[src/rtl/multicycle_sequencer_if.sv]
// Decoder-to-sequencer bundle: per-stage cycle counts and controls in, one-hot
// stage and timing flags out.
interface multicycle_sequencer_if #(
  parameter int CNT_W = 2
);
  logic [CNT_W-1:0] extra_id;
  logic [CNT_W-1:0] extra_mem;
  logic [CNT_W-1:0] extra_wb;
  logic             skip_mem;
  logic             stall;
  logic             halt_req;
  logic             wake;
  logic [6:0]       state;
  logic [CNT_W-1:0] cycle_count;
  logic             last_cycle;
  logic             instr_done;

  modport master (
    output extra_id, extra_mem, extra_wb, skip_mem, stall, halt_req, wake,
    input  state, cycle_count, last_cycle, instr_done
  );

  modport slave (
    input  extra_id, extra_mem, extra_wb, skip_mem, stall, halt_req, wake,
    output state, cycle_count, last_cycle, instr_done
  );
endinterface

[src/rtl/multicycle_sequencer.sv]
// Instruction sequencer: RESET, IF, ID, EX, MEM, WB with variable-length ID/MEM/WB,
// global stall, MEM bypass and a HALT sleep state.
module multicycle_sequencer #(
  parameter int CNT_W = 2
) (
  input logic                   clk,
  input logic                   reset,
  multicycle_sequencer_if.slave bus
);

  typedef enum logic [6:0] {
    S_RESET = 7'b0000001,
    S_IF    = 7'b0000010,
    S_ID    = 7'b0000100,
    S_EX    = 7'b0001000,
    S_MEM   = 7'b0010000,
    S_WB    = 7'b0100000,
    S_HALT  = 7'b1000000
  } state_e;

  // Held as a raw vector so a corrupted (non-one-hot) value is representable and recoverable.
  logic [6:0]       state_q, state_d;
  logic [CNT_W-1:0] cnt_q, cnt_d;
  logic [CNT_W-1:0] cur_extra;
  logic             last_cycle;

  always_comb begin
    // NOTE: every always_comb output gets a default first so no path leaves it unassigned (no latch).
    cur_extra = '0;
    case (state_q)
      S_ID:    cur_extra = bus.extra_id;
      S_MEM:   cur_extra = bus.extra_mem;
      S_WB:    cur_extra = bus.extra_wb;
      default: cur_extra = '0;
    endcase
  end

  // Wake overrides stall while sleeping.
  assign last_cycle = state_q[6] ? bus.wake : (!bus.stall && (cnt_q == cur_extra));

  always_comb begin
    state_d = state_q;
    cnt_d   = cnt_q;
    case (state_q)
      S_RESET, S_IF, S_ID, S_EX, S_MEM, S_WB, S_HALT: begin
        if (last_cycle) begin
          cnt_d = '0;
          case (state_q)
            S_RESET: state_d = S_IF;
            S_IF:    state_d = S_ID;
            S_ID:    state_d = S_EX;
            S_EX:    state_d = bus.skip_mem ? S_WB : S_MEM;
            S_MEM:   state_d = S_WB;
            S_WB:    state_d = bus.halt_req ? S_HALT : S_IF;
            default: state_d = S_IF;
          endcase
        end else if (!bus.stall && !state_q[6]) begin
          cnt_d = cnt_q + 1'b1;
        end
      end
      default: begin
        state_d = S_RESET;
        cnt_d   = '0;
      end
    endcase
  end

  always_ff @(posedge clk) begin
    // NOTE: sequential state uses non-blocking assignments so all registers update together.
    if (reset) begin
      state_q <= S_RESET;
      cnt_q   <= '0;
    end else begin
      state_q <= state_d;
      cnt_q   <= cnt_d;
    end
  end

  assign bus.state       = state_q;
  assign bus.cycle_count = cnt_q;
  assign bus.last_cycle  = last_cycle;
  assign bus.instr_done  = last_cycle && state_q[5];

endmodule
[src/flat_wrapper.sv]
// flat-port wrapper written by rule: the top's interface ports become plain ports
module multicycle_sequencer_flat 
#(
  parameter int CNT_W = 2
)
  (clk, reset, bus_extra_id, bus_extra_mem, bus_extra_wb, bus_skip_mem, bus_stall, bus_halt_req, bus_wake, bus_state, bus_cycle_count, bus_last_cycle, bus_instr_done);
  multicycle_sequencer_if #(.CNT_W(CNT_W)) bus_i ();
  input logic clk;
  input logic reset;
  input wire logic [$bits(bus_i.extra_id)-1:0] bus_extra_id;
  input wire logic [$bits(bus_i.extra_mem)-1:0] bus_extra_mem;
  input wire logic [$bits(bus_i.extra_wb)-1:0] bus_extra_wb;
  input wire logic [$bits(bus_i.skip_mem)-1:0] bus_skip_mem;
  input wire logic [$bits(bus_i.stall)-1:0] bus_stall;
  input wire logic [$bits(bus_i.halt_req)-1:0] bus_halt_req;
  input wire logic [$bits(bus_i.wake)-1:0] bus_wake;
  output wire logic [$bits(bus_i.state)-1:0] bus_state;
  output wire logic [$bits(bus_i.cycle_count)-1:0] bus_cycle_count;
  output wire logic [$bits(bus_i.last_cycle)-1:0] bus_last_cycle;
  output wire logic [$bits(bus_i.instr_done)-1:0] bus_instr_done;
  assign bus_i.extra_id = bus_extra_id;
  assign bus_i.extra_mem = bus_extra_mem;
  assign bus_i.extra_wb = bus_extra_wb;
  assign bus_i.skip_mem = bus_skip_mem;
  assign bus_i.stall = bus_stall;
  assign bus_i.halt_req = bus_halt_req;
  assign bus_i.wake = bus_wake;
  assign bus_state = bus_i.state;
  assign bus_cycle_count = bus_i.cycle_count;
  assign bus_last_cycle = bus_i.last_cycle;
  assign bus_instr_done = bus_i.instr_done;
  multicycle_sequencer #(.CNT_W(CNT_W)) u_core (.clk(clk), .reset(reset), .bus(bus_i));
endmodule
[config.mk]
export PLATFORM = ihp-sg13g2
export DESIGN_NAME = multicycle_sequencer_flat
export DESIGN_NICKNAME = d
export VERILOG_FILES = /design/src/rtl/multicycle_sequencer_if.sv /design/src/rtl/multicycle_sequencer.sv /design/src/flat_wrapper.sv
export SDC_FILE = /design/constraint.sdc
export NUM_CORES = 1
export LEC_CHECK = 0
export ABC_AREA = 0
export BUFFER_PORTS_ARGS = -buffer_cell sg13g2_buf_2
export CAP_MARGIN = 20
export CORE_AREA = 24 24 87 90
export CTS_CLUSTER_DIAMETER = 120
export DETAILED_ROUTE_END_ITERATION = 7
export DIE_AREA = 0 0 111 114
export GPL_ROUTABILITY_DRIVEN = 0
export GPL_TIMING_DRIVEN = 1
export PLACE_DENSITY = 0.58
export SLEW_MARGIN = 15
export SYNTH_ARGS = -nofsm -noshare
export SYNTH_HDL_FRONTEND = slang
export SYNTH_SLANG_ARGS = --single-unit
[constraint.sdc]
create_clock -name clk -period 1.3 [get_ports clk]
set_input_delay 0.13 -clock clk [delete_from_list [all_inputs] [get_ports clk]]
set_output_delay 0.13 -clock clk [all_outputs]
set_load 0.01 [all_outputs]
# After elaboration in Yosys (flattened, before gate mapping)
# Cells that the tools add are included.
[totals]
ff_bits = 9
word_cells = 25
out_inout_bits = 11
in_bits = 12
[op_classes]
n_reduce_logical = 8
eq_ne = 8
n_mux = 5
n_addsub = 1
bitwise_logic = 1
[ops]
columns = ["cell", "count"]
rows = [
  ["$pmux 7 s5", 1],
  ["$eq 7x1->1 const B", 1],
  ["$eq 7x2->1 const B", 1],
  ["$eq 7x3->1 const B", 1],
  ["$eq 7x4->1 const B", 1],
  ["$eq 7x5->1 const B", 1],
  ["$eq 7x6->1 const B", 1],
  ["$eq 7x7->1 const B", 1],
  ["$mux 7", 1],
  ["$reduce_or 7->1", 1],
  ["$mux 6", 1],
  ["$pmux 2 s3", 1],
  ["$logic_and 1x1->1", 3],
  ["$reduce_or 3->1", 1],
  ["$add 2x1->2 const B", 1],
  ["$eq 2x2->1", 1],
  ["$logic_not 1->1", 2],
  ["$reduce_or 2->1", 1],
  ["$mux 1", 1],
  ["$not 1->1", 1],
]

# Logic depth before layout (Yosys ltp)
[logic_depth]
word_depth = 6
mapped_depth = 9
mapped_depth_nobuf = 8

# Worst setup path before layout
# Ideal clock, no wire load.
[synth_timing]
kind = "register to register"
start = "register u_core.state_q[2], in the netlist u_core.bus.state[2]"
end = "register u_core.state_q[1], in the netlist u_core.bus.state[1]"
setup_ns = 0.122
arrival_time_ns = 1.242
path_slack_ns = -0.064
synth_period_minus_slack_ns = 1.364
path_buffers = 1
required_time_ns = 1.178
stages_incl_launch_ff = 10
path_cell_list = "dfrbpq_1 -> buf_8 -> nand3b_1 -> a21o_1 -> mux2_1 -> nand4_1 -> a21oi_2 -> nor2_2 -> inv_4 -> mux2_1"
[synth_via]
elab_chain_len = 5
elab_cells_between_ends = 15
cone_classes = "eq/ne (8); mux (3); bitwise (1); reduce/logical (3)"
[synth_rtl]
columns = ["element", "line", "source"]
rows = [
  ["start, declared", "multicycle_sequencer.sv:22", "logic [6:0] state_q, state_d;"],
  ["start signal, assigned", "multicycle_sequencer.sv:74", "state_q <= state_d;"],
  ["$eq 7x6->1 (tied with other cells)", "multicycle_sequencer.sv:30", "case (state_q)"],
  ["$pmux 2 s3 (*)", "multicycle_sequencer.sv:30", ""],
  ["$eq 2x2->1 (*)", "multicycle_sequencer.sv:39", "assign last_cycle = state_q[6] ? bus.wake : (!bus.stall && (cnt_q == cur_extra));"],
  ["$logic_and 1x1->1 (*)", "multicycle_sequencer.sv:39", ""],
  ["$mux 1 (*)", "multicycle_sequencer.sv:39", ""],
  ["net bus_last_cycle", "flat_wrapper.sv:19", "output wire logic [$bits(bus_i.last_cycle)-1:0] bus_last_cycle;"],
]
# The timed path passes the listed nets; every way through them passes the cells marked *.
# A chain may end at the register's enable or synchronous reset.

# Final worst setup path
[layout_timing]
start = "register u_core.state_q[2], in the netlist u_core.bus.state[2]"
end = "output port bus_instr_done"
[layout_via]
elab_chain_len = 6
elab_cells_between_ends = 8
cone_classes = "eq/ne (4); mux (2); reduce/logical (2)"
[layout_rtl]
columns = ["element", "line", "source"]
rows = [
  ["$eq 7x6->1 (tied with other cells)", "multicycle_sequencer.sv:30", ""],
  ["$pmux 2 s3 (*)", "multicycle_sequencer.sv:30", ""],
  ["$eq 2x2->1 (*)", "multicycle_sequencer.sv:39", ""],
  ["$logic_and 1x1->1 (*)", "multicycle_sequencer.sv:39", ""],
  ["$mux 1 (*)", "multicycle_sequencer.sv:39", ""],
  ["$logic_and 1x1->1 (*)", "multicycle_sequencer.sv:82", "assign bus.instr_done = last_cycle && state_q[5];"],
  ["end, declared", "flat_wrapper.sv:20", "output wire logic [$bits(bus_i.instr_done)-1:0] bus_instr_done;"],
]
# Every way passes the cells marked *; elsewhere a longest branch is shown, timed or not.

==> results.sh <==
export IMPL_synth_mux_area_share_pct=6.67
export IMPL_synth_avg_cell_area_um2=14.0
export IMPL_dieArea_um2=12700
export IMPL_tightest_slew_ns=0.225
export IMPL_antenna_found_initial=0
export IMPL_overflow=0
export IMPL_finalWorstSetupSlack_ns=-0.142
export IMPL_p_leak_nw=118
export IMPL_ys_warnings_count=1
export IMPL_grt_pass1_vias=985
export IMPL_hold_path_class="primary input to register"
export IMPL_switching_share_pct=27.4
export IMPL_wire_per_inst_um=22.0
export IMPL_power_frac_comb_pct=38.0
export IMPL_start_util_pct=37.2
export IMPL_totalWireLength_mm=3.56
export IMPL_total_power_w=0.000856
export IMPL_crit_chain="or2_2, or2_1, and2_1, a221oi_1, a21oi_2, nor2_2, nor2_1, buf_2"
export IMPL_layout_min_cycle_time_ns=1.44
export IMPL_drive_gt1_share_pct=35.2
export IMPL_worstPathRequired_ns=1.17
export IMPL_yosys_register_bits=9
export IMPL_port_buffers=22
export IMPL_synth_distinct_cells=29
export IMPL_synth_top_cell_area_share_pct=31.2
export IMPL_fmax_ghz=0.694
export IMPL_synth_area_leaders="dfrbpq_1 (31%), nor2_1 (5.6%), buf_8 (5.0%)"
export IMPL_status="complete, but fails checks"
export IMPL_grt_usage_pct=4.14
export IMPL_synth_compound_area_share_pct=11.0
export IMPL_drv_fanout=0
export IMPL_skew_ns=0.00249
export IMPL_max_stage_delay_ns=0.22
export IMPL_maxSlewViolCount=0
export IMPL_grt_setup_unrepaired="yes"
export IMPL_cp_end_kind="output pin"
export IMPL_fin_crit_sh_pct=111
export IMPL_postSynthCellCount=101
export IMPL_slowest_stage="dfrbpq_2"
export IMPL_violations="negative setup slack"
export IMPL_grt_first_pass_wirelength_mm=5.80
export IMPL_vias=897
export IMPL_antenna_left=0
export IMPL_power_switching_w=0.000234
export IMPL_vias_per_cell=5.54
export IMPL_ys_seq_area_share_pct=31.2
export IMPL_diodes=0
export IMPL_ir_worst_vdd_uv=5580
export IMPL_coreArea_um2=3800
export IMPL_clock_sinks=9
export IMPL_nNetsFinal=175
export IMPL_yosysTopAreaCell="dfrbpq_1"
export IMPL_drc=0
export IMPL_synthSimpleGateAreaFrac_pct=39.5
export IMPL_netlist_area_um2=1420
export IMPL_maxSlewHeadroom_pct=91.0
export IMPL_rows=16
export IMPL_n_tap_cell=0
export IMPL_synth_comb_area_leader="simple AND/OR/NAND/NOR gates"
export IMPL_fp_dieH_um=114
export IMPL_cp_start_kind="register"
export IMPL_clock_path_buffers=2
export IMPL_powerDensity_nw_per_um2=421
export IMPL_numCtsBuffers=3
export IMPL_whs_ns=0.206
export IMPL_htreeDepth=1
export IMPL_worstPathArrival_ns=1.31
export IMPL_path_class="register to output pin"
export IMPL_seq_power_share_pct=49.2
export IMPL_pin_count=23
export IMPL_report_final_setup_viol=10
export IMPL_dpl_worst_slack_ns=-0.0696
export IMPL_finalHoldViolations=0
export IMPL_cp_max_fo=6
export IMPL_drv_cap=0
export IMPL_grt_max_degree=9
export IMPL_cts_tree="built"
export IMPL_p_clk_share_pct=12.7
export IMPL_path_clk_slew_ns=0.06
export IMPL_clock_latency_ns=0.16
export IMPL_area_delta_synth_final_pct=43.6
export IMPL_dpl_hpwl_mm=2.80
export IMPL_drtIter0Drc=59
export IMPL_internal_power_w=0.000622
export IMPL_cts_root_buf="buf_2"
export IMPL_synth_xor_area_share_pct=3.08
export IMPL_first_pass_iters=4
export IMPL_die_w_um=111
==> power groups by stage <==
| stage | Sequential (W) | Clock [W] | Combinational, W |
|---|---|---|---|
| floorplan | 0.000430 | 0 | 0.000147 |
| global placement | 0.000428 | 0 | 0.000252 |
| detailed placement | 0.000427 | 0 | 0.000252 |
| CTS | 0.000420 | 0.000117 | 0.000289 |
| global route | 0.000424 | 0.000128 | 0.000359 |
| finish | 0.000421 | 0.000109 | 0.000326 |
==> registers in the layout (all words and copies together) (netlist names) <==
register / flops
u_core.bus.state: 7
u_core.bus.cycle_count: 2
==> metal layers <==
layer | GRT usage, % | wire (um) | vias up | part of all wire, %
Metal1 | - | - | 479 | -
Metal3 | 6.76 | 1620 | 20 | 46
Metal5 | 0 | 16 | - | 0.45
Metal2 | 10.3 | 1850 | 396 | 52
Metal4 | 0 | 68 | 2 | 1.9
==> critical path: cells and delay by family, from the launching register on <==
family | cells | cell delay, ns
simple gates | 5 | 0.52
compound gates | 2 | 0.34
flops | 1 | 0.22
buf+inv | 1 | 0.09
==> synthesized netlist by cell type <==
| master | n |
|---|---|
| a21o_1 | 3 |
| a21oi_1 | 4 |
| a21oi_2 | 2 |
| a221oi_1 | 1 |
| a22oi_1 | 1 |
| and2_1 | 3 |
| buf_8 | 3 |
| dfrbpq_1 | 9 |
| inv_1 | 6 |
| inv_4 | 1 |
| mux2_1 | 3 |
| mux2_2 | 2 |
| nand2_1 | 9 |
| nand2b_1 | 1 |
| nand3_1 | 2 |
| nand3b_1 | 5 |
| nand4_1 | 5 |
| nor2_1 | 11 |
| nor2_2 | 1 |
| nor2b_1 | 3 |
| nor3_1 | 6 |
| nor4_1 | 6 |
| nor4_2 | 1 |
| o21ai_1 | 3 |
| or2_1 | 4 |
| or2_2 | 1 |
| or4_1 | 1 |
| tiehi | 1 |
| xnor2_1 | 3 |
==> path summary, 6_finish.rpt <==
kind	startpoint	endpoint	slack (ns)	cells past startpoint
setup / recovery	u_core.bus.state[2]	bus_instr_done	-0.14	8
hold / removal	bus_stall	u_core.bus.state[6]	0.21	4
hold reg to reg	u_core.bus.cycle_count[1]	u_core.bus.cycle_count[1]	0.43	2
setup reg to reg	u_core.bus.state[5]	u_core.bus.state[2]	-0.14	8
==> stage by stage <==
stage	instances	util, %	instance area [um2]	setup TNS (ns)
2_1_floorplan	109	-	1480	-0.126
3_3_place_gp	150	46.7	1780	-0.211
3_5_place_dp	150	46.7	1780	-0.376
4_1_cts	162	51.9	1970	-0.886
5_1_grt	162	53.4	2030	-2.08
6_report	162	53.4	2030	-0.888
==> cells by family after synthesis <==
kind of cell           Yosys count
buffers and inverters           10
other                            1
flip-flops                       9
AND/OR/NAND/NOR                 59
multiplexers                     5
XOR/XNOR                         3
AO/OA/AOI/OAI                   14
==> area by class of cell <==
type                            count  area (um2)
Sequential cell                     9         446
Tie cell                            9        65.3
Inverter                            7        43.5
Clock buffer                        3        27.2
Clock inverter                      1        5.44
Timing Repair Buffer               52         512
Multi-Input combinational cell     81         933
Fill cell                         243        1770
==> repair_timing <==
action	in CTS	in global routing
pin swaps	11	5
endpoints found under the setup margin	10	11
setup buffers	10	1
resized for setup	13	8
hold buffers	0	0
==> placed cells by master, fill, tap and decap left out, types with 4 or more instances in the layout <==
cell	n
dfrbpq_1	6
nand2_1	8
nand4_1	5
inv_1	7
tiehi	9
nor2_1	8
buf_2	28
nor4_2	4
buf_8	5
or2_1	4
nand3b_1	5
buf_1	21
a21oi_2	4
nor2_2	4
Power figures use the tool's default switching activity.
